`config.mk`:
```
export PLATFORM = ihp-sg13g2
export DESIGN_NAME = acq_readout_sequencer
export DESIGN_NICKNAME = d
export VERILOG_FILES = /design/src/rtl/acq_readout_sequencer_pkg.sv /design/src/rtl/acq_readout_sequencer_seq_skid_fifo.sv /design/src/rtl/acq_readout_sequencer.sv
export SDC_FILE = /design/constraint.sdc
export NUM_CORES = 1
export LEC_CHECK = 0
export ABC_AREA = 1
export BUFFER_PORTS_ARGS = -buffer_cell sg13g2_buf_2
export CAP_MARGIN = 20
export CELL_PAD_IN_SITES_DETAIL_PLACEMENT = 1
export CELL_PAD_IN_SITES_GLOBAL_PLACEMENT = 2
export CORE_ASPECT_RATIO = 0.9
export CORE_MARGIN = 24
export CORE_UTILIZATION = 40
export CTS_CLUSTER_DIAMETER = 60
export CTS_CLUSTER_SIZE = 5
export DETAILED_ROUTE_END_ITERATION = 16
export GPL_ROUTABILITY_DRIVEN = 0
export PLACE_DENSITY = 0.94
export SYNTH_ARGS = -nofsm -noshare
export SYNTH_HDL_FRONTEND = slang
export SYNTH_SLANG_ARGS = --single-unit
```
`constraint.sdc`:
```
create_clock -name clk -period 4.5 [get_ports clk]
set_clock_uncertainty 0.2 [all_clocks]
set_input_delay 0.225 -clock clk [delete_from_list [all_inputs] [get_ports clk]]
set_output_delay 0.225 -clock clk [all_outputs]
set_load 0.02 [all_outputs]
```
`src/rtl/acq_readout_sequencer_pkg.sv`:
```
// Shared types and helpers for the acquisition readout sequencer.
package acq_readout_sequencer_pkg;

    typedef enum logic [2:0] {
        S_IDLE,
        S_ARMED,
        S_WAITRDY,
        S_READ,
        S_DRAIN,
        S_FINISH
    } seq_state_t;

    localparam int unsigned NCH_DEFAULT    = 4;
    localparam int unsigned RD_LAT_DEFAULT = 2;
    localparam int unsigned MAX_CH         = 32;

    typedef struct packed {
        logic       found;
        logic [4:0] idx;
    } ch_sel_t;

    // Lowest set mask bit at or above 'from'; found=0 when none remain.
    function automatic ch_sel_t next_set_ch(input logic [MAX_CH-1:0] mask,
                                            input int unsigned       from);
        ch_sel_t sel;
        sel = '0;
        for (int unsigned i = 0; i < MAX_CH; i++) begin
            if (!sel.found && (i >= from) && mask[i]) begin
                sel.found = 1'b1;
                sel.idx   = 5'(i);
            end
        end
        return sel;
    endfunction

endpackage

```
`src/rtl/acq_readout_sequencer_seq_skid_fifo.sv`:
```
// Byte FIFO absorbing RAM reads still in flight when the host link stalls.
module seq_skid_fifo #(
    parameter int unsigned DEPTH = 4
) (
    input  logic                         clk_i,
    input  logic                         rstn_i,
    input  logic                         flush_i,
    input  logic                         push_i,
    input  logic [7:0]                   push_data_i,
    input  logic                         pop_i,
    output logic [7:0]                   head_o,
    output logic [$clog2(DEPTH+1)-1:0]   count_o
);
    localparam int unsigned PW = (DEPTH > 1) ? $clog2(DEPTH) : 1;
    localparam int unsigned CW = $clog2(DEPTH + 1);

    logic [7:0]    mem_q [DEPTH];
    logic [PW-1:0] wr_ptr_q, rd_ptr_q;
    logic [CW-1:0] count_q;

    function automatic logic [PW-1:0] ptr_inc(input logic [PW-1:0] p);
        return (p == PW'(DEPTH - 1)) ? '0 : p + PW'(1);
    endfunction

    // Storage, pointers and occupancy; flush empties without touching storage.
    always_ff @(posedge clk_i or negedge rstn_i) begin
        if (!rstn_i) begin
            for (int unsigned i = 0; i < DEPTH; i++) begin
                mem_q[i] <= '0;
            end
            wr_ptr_q <= '0;
            rd_ptr_q <= '0;
            count_q  <= '0;
        end else if (flush_i) begin
            wr_ptr_q <= '0;
            rd_ptr_q <= '0;
            count_q  <= '0;
        end else begin
            if (push_i) begin
                mem_q[wr_ptr_q] <= push_data_i;
                wr_ptr_q        <= ptr_inc(wr_ptr_q);
            end
            if (pop_i) begin
                rd_ptr_q <= ptr_inc(rd_ptr_q);
            end
            if (push_i && !pop_i) begin
                count_q <= count_q + CW'(1);
            end else if (!push_i && pop_i) begin
                count_q <= count_q - CW'(1);
            end
        end
    end

    assign head_o  = mem_q[rd_ptr_q];
    assign count_o = count_q;

endmodule

```
`src/rtl/acq_readout_sequencer.sv`:
```
// Arms one capture, then streams per-channel sample RAM contents as bytes.
module acq_readout_sequencer
    import acq_readout_sequencer_pkg::*;
#(
    parameter int unsigned RAM_WIDTH = 10,
    parameter int unsigned NCH       = NCH_DEFAULT,
    parameter int unsigned RD_LAT    = RD_LAT_DEFAULT
) (
    input  logic                 clk,
    input  logic                 rstn,
    input  logic                 arm,
    input  logic                 abort,
    input  logic [NCH-1:0]       chmask,
    input  logic [RAM_WIDTH-1:0] nsmp_req,
    output logic                 start_trigger,
    input  logic                 data_ready,
    input  logic [RAM_WIDTH-1:0] wraddress_triggerpoint,
    input  logic [RAM_WIDTH-1:0] triggerpoint,
    output logic                 rden,
    output logic [RAM_WIDTH-1:0] rdaddress,
    input  logic [8*NCH-1:0]     ram_q,
    output logic [7:0]           tx_data,
    output logic                 tx_valid,
    input  logic                 tx_ready,
    output logic                 busy,
    output logic                 done
);
    localparam int unsigned DEPTH = RD_LAT + 2;
    localparam int unsigned CW    = $clog2(DEPTH + 1);
    localparam int unsigned CHW   = (NCH > 1) ? $clog2(NCH) : 1;

    seq_state_t           state_q, state_d;
    logic [NCH-1:0]       mask_q, mask_d;
    logic [RAM_WIDTH-1:0] nsmp_q, nsmp_d;
    logic [RAM_WIDTH-1:0] base_q, base_d;
    logic [RAM_WIDTH-1:0] idx_q, idx_d;
    logic [CHW-1:0]       ch_q, ch_d;
    logic                 start_q, start_d;
    logic [CW-1:0]        infl_q, infl_d;
    logic [RD_LAT-1:0]    vld_pipe_q;
    logic [CHW-1:0]       ch_pipe_q [RD_LAT];

    logic                 issue, flush, credit_ok, push, pop;
    logic [7:0]           push_data;
    logic [CW-1:0]        fifo_cnt;
    ch_sel_t              sel;

    // Credits count FIFO slots plus reads in flight, all from registers, so
    // tx_ready never reaches rden combinationally.
    assign credit_ok = (32'(fifo_cnt) + 32'(infl_q)) < DEPTH;
    assign push      = vld_pipe_q[RD_LAT-1];
    assign push_data = ram_q[32'(ch_pipe_q[RD_LAT-1]) * 8 +: 8];
    assign pop       = tx_valid && tx_ready;

    // Next-state, read issue and in-flight accounting.
    always_comb begin
        state_d = state_q;
        mask_d  = mask_q;
        nsmp_d  = nsmp_q;
        base_d  = base_q;
        idx_d   = idx_q;
        ch_d    = ch_q;
        start_d = 1'b0;
        issue   = 1'b0;
        flush   = 1'b0;
        sel     = '0;
        case (state_q)
            S_IDLE: begin
                if (arm) begin
                    mask_d  = chmask;
                    nsmp_d  = nsmp_req;
                    start_d = 1'b1;
                    state_d = S_ARMED;
                end
            end
            S_ARMED: begin
                if (!data_ready) state_d = S_WAITRDY;
            end
            S_WAITRDY: begin
                if (data_ready) begin
                    base_d = wraddress_triggerpoint - triggerpoint;
                    idx_d  = '0;
                    sel    = next_set_ch(MAX_CH'(mask_q), 0);
                    if (!sel.found || (nsmp_q == '0)) begin
                        state_d = S_FINISH;
                    end else begin
                        ch_d    = CHW'(sel.idx);
                        state_d = S_READ;
                    end
                end
            end
            S_READ: begin
                if (credit_ok) begin
                    issue = 1'b1;
                    if (idx_q == nsmp_q - RAM_WIDTH'(1)) begin
                        idx_d = '0;
                        sel   = next_set_ch(MAX_CH'(mask_q), 32'(ch_q) + 32'd1);
                        if (sel.found) ch_d = CHW'(sel.idx);
                        else           state_d = S_DRAIN;
                    end else begin
                        idx_d = idx_q + RAM_WIDTH'(1);
                    end
                end
            end
            S_DRAIN: begin
                if ((infl_q == '0) && (fifo_cnt == '0)) state_d = S_FINISH;
            end
            S_FINISH: state_d = S_IDLE;
            default:  state_d = S_IDLE;
        endcase
        if (abort && (state_q != S_IDLE)) begin
            state_d = S_IDLE;
            flush   = 1'b1;
        end
        infl_d = infl_q;
        if (flush)               infl_d = '0;
        else if (issue && !push) infl_d = infl_q + CW'(1);
        else if (!issue && push) infl_d = infl_q - CW'(1);
    end

    // Control and run-parameter registers.
    always_ff @(posedge clk or negedge rstn) begin
        if (!rstn) begin
            state_q <= S_IDLE;
            mask_q  <= '0;
            nsmp_q  <= '0;
            base_q  <= '0;
            idx_q   <= '0;
            ch_q    <= '0;
            start_q <= 1'b0;
            infl_q  <= '0;
        end else begin
            state_q <= state_d;
            mask_q  <= mask_d;
            nsmp_q  <= nsmp_d;
            base_q  <= base_d;
            idx_q   <= idx_d;
            ch_q    <= ch_d;
            start_q <= start_d;
            infl_q  <= infl_d;
        end
    end

    // Delay line matching RAM latency, carrying valid and channel per read.
    always_ff @(posedge clk or negedge rstn) begin
        if (!rstn) begin
            vld_pipe_q <= '0;
            for (int unsigned i = 0; i < RD_LAT; i++) begin
                ch_pipe_q[i] <= '0;
            end
        end else if (flush) begin
            vld_pipe_q <= '0;
        end else begin
            vld_pipe_q[0] <= issue;
            ch_pipe_q[0]  <= ch_q;
            for (int unsigned i = 1; i < RD_LAT; i++) begin
                vld_pipe_q[i] <= vld_pipe_q[i-1];
                ch_pipe_q[i]  <= ch_pipe_q[i-1];
            end
        end
    end

    seq_skid_fifo #(
        .DEPTH(DEPTH)
    ) u_fifo (
        .clk_i       (clk),
        .rstn_i      (rstn),
        .flush_i     (flush),
        .push_i      (push),
        .push_data_i (push_data),
        .pop_i       (pop),
        .head_o      (tx_data),
        .count_o     (fifo_cnt)
    );

    assign start_trigger = start_q;
    assign rden          = issue;
    assign rdaddress     = base_q + idx_q;
    assign tx_valid      = (fifo_cnt != '0);
    assign busy          = (state_q != S_IDLE);
    assign done          = (state_q == S_FINISH);

endmodule

```
==> results of run 1 <==
[through the flow]
stage | area, sq um | setup WS (ns)
global route | 11200 | 1.92
detailed placement | 10100 | 2.49
CTS | 11200 | 2.16
finish | 11200 | 2.16
global placement | 10100 | 2.58
floorplan | 9180 | 2.74
[worst register-to-register path: cells and delay by family, from the launching register on]
kind | cells | stage delay (ns)
AND/OR/NAND/NOR | 6 | 1.15
buffers and inverters | 1 | 0.06
multiplexers | 1 | 0.28
flip-flops | 1 | 0.22
[flip-flops by register name (all words and copies together), names as in the netlist, 3 cells and up]
signal          cells
u_fifo.mem_q       32
idx_q              10
state_q             3
nsmp_q             10
mask_q              4
u_fifo.count_o      3
base_q             10
infl_q              3
ch_pipe_q           4
[report_power, final]
group          total, W  switching [W]  internal (W)
sequential      0.00156       0.000143       0.00142
clock          0.000782       0.000244      0.000537
combinational   0.00118       0.000704      0.000477
[layer usage]
metal	up-vias	track usage [%]	part of all wire [%]
Metal1	2312	-	-
Metal2	2016	18.6	58
Metal3	43	10.8	41
Metal4	0	0	1.1
Metal5	-	0	0
[cell type report]
class,count,area [sq um]
Fill cell,1504,11100
Multi-Input combinational cell,427,4430
Sequential cell,88,4310
Timing Repair Buffer,146,1380
Clock buffer,17,749
Inverter,48,263
Clock inverter,8,43.5
[Yosys cell counts]
cell      number
nand2_1       99
dfrbpq_1      88
a21oi_1       56
inv_1         47
nor2_1        45
mux2_1        44
xnor2_1       38
o21ai_1       29
nand3_1       19
a22oi_1       17
nor3_1        16
buf_1         13
nand2b_1      11
xor2_1        11
nand2_2       10
nor2b_1        7
nor2_2         6
buf_2          4
nand2b_2       4
a21oi_2        3
nand3b_1       3
a221oi_1       2
buf_4          2
nand4_1        2
nor4_1         2
and2_2         1
buf_8          1
inv_2          1
nor3_2         1
nor4_2         1
[final timing paths]
| path | from | slack [ns] | depth (start not counted) | to |
|---|---|---|---|---|
| hold reg to reg | vld_pipe_q[0]$_DFF_PN0_ | 0.07 | 1 | vld_pipe_q[1]$_DFF_PN0_ |
| hold / removal | wraddress_triggerpoint[0] | 0.03 | 4 | base_q[1]$_DFFE_PN0P_ |
| setup / recovery | idx_q[1]$_DFFE_PN0P_ | 2.16 | 13 | rdaddress[9] |
| min in group asynchronous | rstn | 0.33 | 2 | start_trigger$_DFF_PN0_ |
| max in group asynchronous | rstn | 2.83 | 6 | u_fifo.mem_q[4]$_DFFE_PN0P_ |
| setup reg to reg | state_q[2]$_DFFE_PN0P_ | 2.47 | 8 | u_fifo.mem_q[24]$_DFFE_PN0P_ |
[placed cells by master (no fill, tap or decap)]
cell           Yosys  final
a21oi_2            3      3
nand2_1           99     99
buf_16             0     16
inv_1             47     55
nand2_2           10     10
and2_2             1      1
nor3_2             1      1
xor2_1            11     11
buf_8              1      1
nand4_1            2      2
nand2b_2           4      4
nor2b_1            7      7
xnor2_1           38     38
inv_2              1      1
nor2_2             6      6
mux2_1            44     44
a21oi_1           56     56
nor3_1            16     16
nand2b_1          11     11
nor2_1            45     45
o21ai_1           29     29
buf_1             13     35
a221oi_1           2      2
buf_2              4     94
nand3_1           19     19
dfrbpq_1          88     88
nand3b_1           3      3
dlygate4sd3_1      0     17
nor4_1             2      2
a22oi_1           17     17
nor4_2             1      1
[logic make-up (layout without fill, tap and decap cells)]
logic type                count (synthesis)  in the layout
and+or+nand+nor                         227            227
DFF                                      88             88
muxes                                    44             44
xor gates and xnor gates                 49             49
AOI/OAI and AO/OA                       107            107
buffers and inverters                    68            219
==> results_dict.tcl, run 1 <==
set metrics [dict create \
    grt_pass1_wl_um 32900 \
    synth_area_sq_mm 0.00918 \
    num_vias 4371 \
    ant_nets 0 \
    drive_above_1_share_pct 18.8 \
    synth.top_cell.area_share_pct 46.9 \
    setup_violations 0 \
    cp.arrival_ns 1.91 \
    track_usage_pct 7.15 \
    dp.cells 692 \
    worst-setup-path-type "register to primary output" \
    nWellTaps 0 \
    synth_compound_area_share_pct 11.2 \
    grt-ovfl-total 0 \
    synth_xor_area_share_pct 7.74 \
    antenna_cells 0 \
    wl_um 20800 \
    drv_fanout 1 \
    first_pass_iters 4 \
    synth_nets 655 \
    antenna_found_initial 0 \
    num_rows 37 \
    cts_htree_levels 4 \
    synth-warning-count 1 \
    routed_via_density 5.96 \
    vdd_drop_max_uv 5060 \
    cp-end-kind "primary output" \
    report.final.hold_viol_count 0 \
    status "finished, violations left" \
    dp_hpwl_um 16600 \
    synth_area_per_cell_sq_um 15.8 \
    power_w 0.00352 \
    path_cells "xnor2_1 > nor2_1 > a21oi_1 > a21oi_2 > a21oi_1 > a21oi_2 > nand2_1 > nand3_1 > nand3_1 > nand2_2 > o21ai_1 > xnor2_1 > buf_2" \
    drt-initial-drc-count 176 \
    layout.cells.non_filler 734 \
    max-clock-path-buffers 2 \
    tritoncts "built" \
    die_area_sq_mm 0.0398 \
    path_buf_inv 1 \
    fmax_ghz 0.428 \
    grt_pass1_vias 4766 \
    pin_count 95 \
    max_stage_delay_ns 0.26 \
    clkSinkCount 88 \
    max-slew-margin-rel_pct 71.7 \
    postSynthCellCount 583 \
    cp_slowest_cell "dfrbpq_1" \
    wl_metal4_um 236 \
    tightest_slew_ns 0.711 \
    critPathTopFamily "compound AO/OA/AOI/OAI gates" \
    hold_buffers 17 \
    wire_per_inst_um 28.4 \
    io_buffers 94 \
    clk_pin_slew_ns 0.03 \
    finalSetupTns_ns 0 \
    p_per_area_mw_per_mm2 315 \
    ys_top_cells_by_area "dfrbpq_1, mux2_1, nand2_1" \
    synthMuxAreaShare_pct 8.69 \
    whs_ns 0.0297 \
    hp-class "input port to register" \
    violations "fanout limit" \
    cap_violations 0 \
    worst_skew_pair.late_latency_ns 0.29 \
    core_sq_mm 0.0223 \
    post-cts-setup-buffers 0 \
    post-route-min-period_ns 2.34 \
    die_h_um 192 \
    fin_crit_sh_pct 51.9 \
    yosysSeqAreaShare_pct 46.9 \
    initial_core_util_pct 41.2 \
    synth_comb_area_leader "simple AND/OR/NAND/NOR gates" \
    ys_ff_latch 88 \
    rsz0062_at_grt "no" \
    cts_root_buffer "buf_8" \
    grt_max_degree 17 \
    synth_top_cell_by_area "dfrbpq_1" \
    cts_buffers 17 \
    final_core_util_pct 50.2 \
    path_max_fanout 7 \
    post_cts_resized 0 \
    yosysUniqueCellTypes 30 \
    post-route-drc-count 0 \
    wl_metal3_um 8540 \
    fp.dieW_um 208 \
    wl_metal2_um 12100 \
    slew_violations 0 \
    syn2layout_area_growth_pct 21.7 \
    start_kind "register" \
    power_leakage_nw 696 \
    nets 800 \
    yosys.area_share.simple_pct 20.6 \
    required_ns 4.07 \
]
No activity file was read; power rests on OpenSTA's default activity.
==> run 2, diff against run 1 <==
--- a/config.mk
+++ b/config.mk
@@ -12,12 +12,12 @@
 export CELL_PAD_IN_SITES_GLOBAL_PLACEMENT = 2
 export CORE_ASPECT_RATIO = 0.9
 export CORE_MARGIN = 24
-export CORE_UTILIZATION = 40
+export CORE_UTILIZATION = 33
 export CTS_CLUSTER_DIAMETER = 60
 export CTS_CLUSTER_SIZE = 5
 export DETAILED_ROUTE_END_ITERATION = 16
 export GPL_ROUTABILITY_DRIVEN = 0
-export PLACE_DENSITY = 0.94
+export PLACE_DENSITY = 0.83
 export SYNTH_ARGS = -nofsm -noshare
 export SYNTH_HDL_FRONTEND = slang
 export SYNTH_SLANG_ARGS = --single-unit
==> constraint.sdc (replaced) <==
create_clock -name clk -period 1.9 [get_ports clk]
set_clock_uncertainty 0.2 [all_clocks]
set_input_delay 0.095 -clock clk [delete_from_list [all_inputs] [get_ports clk]]
set_output_delay 0.095 -clock clk [all_outputs]
set_load 0.02 [all_outputs]
==> results_dict.tcl, run 2 (same netlist as run 1, synthesis figures left out) <==
set metrics [dict create \
    fin_crit_sh_pct 99.0 \
    clkSinkCount 88 \
    hp-class "input port to register" \
    min_delay_path_depth 4 \
    violations "fanout limit" \
    timing.rr.start "nsmp_q[0]$_DFFE_PN0P_" \
    num_rows 41 \
    max-clock-path-buffers 2 \
    post-route-min-period_ns 1.88 \
    nWellTaps 0 \
    clk_pin_slew_ns 0.03 \
    core_sq_mm 0.0272 \
    vdd_drop_max_uv 9930 \
    status "finished, violations left" \
    cts_root_buffer "buf_8" \
    routed_via_density 5.72 \
    cts_buffers 17 \
    fp.dieW_um 224 \
    num_vias 4657 \
    die_h_um 206 \
    drt-initial-drc-count 238 \
    syn2layout_area_growth_pct 33.3 \
    io_buffers 94 \
    worst-setup-path-type "register to primary output" \
    path_max_fanout 2 \
    cp-end-kind "primary output" \
    layout_commonest_cell "buf_2" \
    start_kind "register" \
    rrSetupSlack_ns 0.06 \
    wl_um 22600 \
    die_area_sq_mm 0.0462 \
    drive_above_1_share_pct 19.5 \
    slew_violations 0 \
    grt_pass1_vias 4973 \
    ant_nets 0 \
    report.final.hold_viol_count 0 \
    worst_skew_pair.late_latency_ns 0.30 \
    tightest_slew_ns 0.258 \
    grt_pass1_wl_um 34700 \
    rsz0062_at_grt "yes" \
    rr_worst_depth 16 \
    wire_per_inst_um 27.8 \
    pin_count 95 \
    largest_reg_flops 32 \
    power_leakage_nw 946 \
    min-delay-start "ram_q[17]" \
    post-route-drc-count 0 \
    layout.cells.non_filler 814 \
    drv_fanout 1 \
    top_register "u_fifo.mem_q" \
    initial_core_util_pct 33.7 \
    whs_ns 0.0188 \
    cap_violations 0 \
    worst_hold_path.endpoint "u_fifo.mem_q[9]$_DFFE_PN0P_" \
    grt-ovfl-total 0 \
    fmax_ghz 0.531 \
    grt_max_degree 17 \
    antenna_cells 0 \
    p_per_area_mw_per_mm2 710 \
    dp_hpwl_um 16800 \
    timing.rr.end "idx_q[3]$_DFFE_PN0P_" \
    dp.cells 703 \
    cp.arrival_ns 1.59 \
    setup_violations 0 \
    track_usage_pct 6.58 \
    cts_htree_levels 4 \
    required_ns 1.60 \
    tritoncts "built" \
    nets 880 \
    antenna_found_initial 0 \
    first_pass_iters 4 \
    most-common-layout-cells "buf_2, nand2_1, dfrbpq_1" \
    max-slew-margin-rel_pct 89.7 \
]
## run 2: cell types whose count changed in the layout (fill, tap and decap cells not counted), sizes merged
cell,change
buf,+35
dlygate4sd3,+45
## run 2: worst max path at each step
stage | startpoint | end | slack, ns | cells past startpoint
floorplan | nsmp_q[0]$_DFFE_PN0P_ | state_q[0]$_DFFE_PN0P_ | 0.25 | 15
detailed placement | nsmp_q[0]$_DFFE_PN0P_ | state_q[2]$_DFFE_PN0P_ | 0.06 | 15
global placement | nsmp_q[0]$_DFFE_PN0P_ | idx_q[6]$_DFFE_PN0P_ | 0.16 | 12
finish | idx_q[1]$_DFFE_PN0P_ | rdaddress[9] | 0.02 | 13
global route | idx_q[1]$_DFFE_PN0P_ | rdaddress[9] | -0.15 | 13
CTS | base_q[1]$_DFFE_PN0P_ | rdaddress[9] | 0.005 | 13
## run 2: worst max-delay path, stage by stage, from the launching register on
cell	delay [ns]
dfrbpq_2	0.19
xnor2_1	0.13
nor2_2	0.07
a21oi_2	0.07
a21oi_2	0.08
a21oi_2	0.09
a21oi_2	0.08
nand2_2	0.04
nand3_1	0.09
nand3_1	0.07
nand2_2	0.06
o21ai_1	0.10
xnor2_1	0.11
buf_2	0.12
## run 2: timing repair
item	in CTS	in global routing
setup endpoints to repair	3	22
gates resized for setup	4	14
hold endpoints to repair	56	0
hold buffers	62	0
pin swaps	4	14
setup buffers	9	15
## run 2: layout make-up
type	count	area, sq um
fill	1881	15000
sequential	88	4320
inverter	48	263
clock inverter	8	43.5
clock buffer	17	749
timing repair buffer	226	2400
multi-input combinational	427	4470
## run 2: where the power goes
group	total, W	internal [W]	switching (W)
clock	0.00186	0.00127	0.000585
sequential	0.00369	0.00337	0.000325
combinational	0.00314	0.00139	0.00175
total	0.00869	0.00603	0.00266
## run 2: per-layer routing
metal   up-vias  part of all wire, %  wire, um  GRT usage, %
Metal5        -                    0         0             0
Metal4        0                  1.6       365       0.00960
Metal1     2467                    -         -             -
Metal2     2134                   59     13200          17.9
Metal3       56                   40      9010          9.47
## run 2: per-stage QoR
stage / worst slack [ns] / util (%) / TNS [ns] / instance area, sq um / total power [W]
3_3_place_gp: 0.156 / 37.5 / 0 / 10200 / 0.00638
6_report: 0.0181 / 45.0 / 0 / 12200 / 0.00869
4_1_cts: 0.00527 / 44.4 / 0 / 12100 / 0.00865
3_5_place_dp: 0.0632 / 37.5 / 0 / 10200 / 0.00649
5_1_grt: -0.148 / 45.0 / -1.82 / 12200 / 0.00919
2_1_floorplan: 0.252 / - / 0 / 9180 / 0.00552
==> run 3, diff against run 2 <==
--- a/config.mk
+++ b/config.mk
@@ -17,7 +17,8 @@
 export CTS_CLUSTER_SIZE = 5
 export DETAILED_ROUTE_END_ITERATION = 16
 export GPL_ROUTABILITY_DRIVEN = 0
-export PLACE_DENSITY = 0.83
+export PLACE_DENSITY = 0.85
 export SYNTH_ARGS = -nofsm -noshare
 export SYNTH_HDL_FRONTEND = slang
+export SYNTH_HIERARCHICAL = 1
 export SYNTH_SLANG_ARGS = --single-unit
==> constraint.sdc (replaced) <==
create_clock -name clk -period 1.6 [get_ports clk]
set_clock_uncertainty 0.2 [all_clocks]
set_input_delay 0.08 -clock clk [delete_from_list [all_inputs] [get_ports clk]]
set_output_delay 0.08 -clock clk [all_outputs]
set_load 0.02 [all_outputs]
==> results_dict.tcl, run 3 <==
set metrics [dict create \
    drt-initial-drc-count 281 \
    grt_pass1_vias 5517 \
    timing.rr.start "nsmp_q[1]$_DFFE_PN0P_" \
    synth_top_cell_by_area "dfrbpq_1" \
    violations "hold timing, fanout limit, setup timing" \
    required_ns 1.32 \
    ys_top_cells_by_area "dfrbpq_1, nand2_1, o21ai_1" \
    wl_metal4_um 458 \
    cap_violations 0 \
    maxUsedRoutingLayer "Metal4" \
    ant_nets 0 \
    max-slew-margin-rel_pct 89.8 \
    yosysUniqueCellTypes 31 \
    top_register "u_fifo/mem_q" \
    die_h_um 208 \
    cp.arrival_ns 1.60 \
    clk_pin_slew_ns 0.03 \
    die_area_sq_mm 0.0471 \
    wire_per_inst_um 26.3 \
    startpoint "base_q[0]$_DFFE_PN0P_" \
    postSynthCellCount 667 \
    fp.dieW_um 226 \
    synth_comb_area_leader "simple AND/OR/NAND/NOR gates" \
    wl_metal3_um 9250 \
    setup_violations 20 \
    post-route-drc-count 0 \
    grt_pass1_wl_um 37300 \
    worst-setup-path-type "register to primary output" \
    path_max_fanout 3 \
    vdd_drop_max_uv 19300 \
    synth_most_common_cell "nand2_1" \
    status "finished, violations left" \
    largest_reg_flops 32 \
    first_pass_iters 7 \
    drive_above_1_share_pct 20.1 \
    synthFlopType "dfrbpq_1" \
    fin_area_sq_mm 0.0128 \
    wl_metal2_um 14800 \
    max-clock-path-buffers 2 \
    synth.top_cell.area_share_pct 45.7 \
    yosys.area_share.simple_pct 25.5 \
    worst_skew_pair.late_latency_ns 0.30 \
    tritoncts "built" \
    cts_buffers 17 \
    drv_fanout 1 \
    cts_root_buffer "buf_8" \
    synthMuxAreaShare_pct 1.17 \
    synth_xor_area_share_pct 6.00 \
    wl_um 24500 \
    fin_crit_sh_pct 117 \
    fmax_ghz 0.532 \
    antenna_cells 0 \
    nWellTaps 0 \
    most-common-layout-cells "nand2_1, buf_2, buf_1" \
    yosysSeqAreaShare_pct 45.7 \
    ys_ff_latch 88 \
    p_per_area_mw_per_mm2 778 \
    power_w 0.00996 \
    clkSinkCount 88 \
    finalSetupTns_ns -3.43 \
    routed_via_density 5.74 \
    grt-ovfl-total 0 \
    synth_compound_area_share_pct 14.3 \
    rsz0062_at_grt "yes" \
    report.final.hold_viol_count 1 \
    syn2layout_area_growth_pct 35.8 \
    synth_area_per_cell_sq_um 14.1 \
    synth_nets 739 \
    nets 996 \
    synth_area_sq_mm 0.00943 \
    slew_violations 0 \
    hp-class "input port to register" \
    cp-end-kind "primary output" \
    dpl_cell_area_sq_mm 0.0106 \
    core_sq_mm 0.0276 \
    fin_ws_ns -0.278 \
    grt_max_degree 17 \
    synth-warning-count 4 \
    cts_htree_levels 4 \
    num_vias 5342 \
    io_buffers 94 \
    tightest_slew_ns 0.256 \
    final_core_util_pct 46.4 \
    dp_hpwl_um 18000 \
    min-delay-start "wraddress_triggerpoint[1]" \
    track_usage_pct 6.78 \
    layout_commonest_cell "nand2_1" \
    ys_top_cells_by_count "nand2_1, dfrbpq_1, o21ai_1, inv_1, a21oi_1" \
    num_rows 41 \
    pin_count 95 \
    start_kind "register" \
    whs_ns -0.0247 \
    power_leakage_nw 916 \
    initial_core_util_pct 34.2 \
    post-route-min-period_ns 1.88 \
    antenna_found_initial 0 \
]
==> run 3: per-layer routing <==
metal   vias to the layer above  track usage (%)
Metal1                     2776                -
Metal2                     2484             18.5
Metal3                       82             9.62
Metal4                        0            0.133
Metal5                        -                0
==> run 3: repair_timing <==
action / CTS / global route
hold buffers: 61 / 0
pin swaps: 9 / 15
endpoints found under the setup margin: 21 / 44
hold endpoints to repair: 66 / 0
gates resized for setup: 15 / 34
setup buffers: 21 / 23
==> run 3: per-stage QoR <==
| step | setup slack, ns | cells |
|---|---|---|
| final | -0.278 | 930 |
| after global routing | -0.473 | 930 |
| after CTS | -0.243 | 918 |
| after detailed placement | -0.208 | 811 |
| after global placement | -0.0692 | 811 |
| after floorplan | 0.0158 | 667 |
==> run 3: cell type report <==
class                           instances  area (sq um)
Clock buffer                           17           749
Clock inverter                          8          43.5
Fill cell                            1953         14800
Inverter                               64           359
Multi-Input combinational cell        491          4570
Sequential cell                        88          4320
Timing Repair Buffer                  262          2760
==> run 3: path summary, 6_finish.rpt <==
kind	endpoint	slack, ns	cells after the start
worst max-delay path	rdaddress[9]	-0.28	13
worst min-delay path	base_q[2]$_DFFE_PN0P_	-0.02	5
worst max register to register	state_q[1]$_DFFE_PN0P_	-0.18	16
worst min register to register	vld_pipe_q[1]$_DFF_PN0_	0.06	1
max in group asynchronous	nsmp_q[4]$_DFFE_PN0P_	0.46	4
min in group asynchronous	start_trigger$_DFF_PN0_	0.19	2
==> run 3: cell families after synthesis <==
kind of cell    after synthesis
simple gates                303
compound gates              143
flops                        88
buf+inv                      88
xor+xnor                     39
mux                           6
==> run 3: where the power goes <==
| group | internal, W | switching, W |
|---|---|---|
| logic | 0.00153 | 0.00205 |
| registers | 0.00385 | 0.000305 |
| clock network | 0.00151 | 0.000712 |
| total | 0.00690 | 0.00307 |
==> run 3: critical path, stage by stage (launching register included) <==
cell and delay, ns:
dfrbpq_2 0.19, nand2_2 0.05, o21ai_1 0.14, nand2_1 0.09, nand2_2 0.05, nand2_2 0.05
nand3_1 0.07, nand3_1 0.10, nand3_1 0.08, nand3_1 0.13, nand3_1 0.06, nand2_1 0.06
xnor2_1 0.10, buf_2 0.12
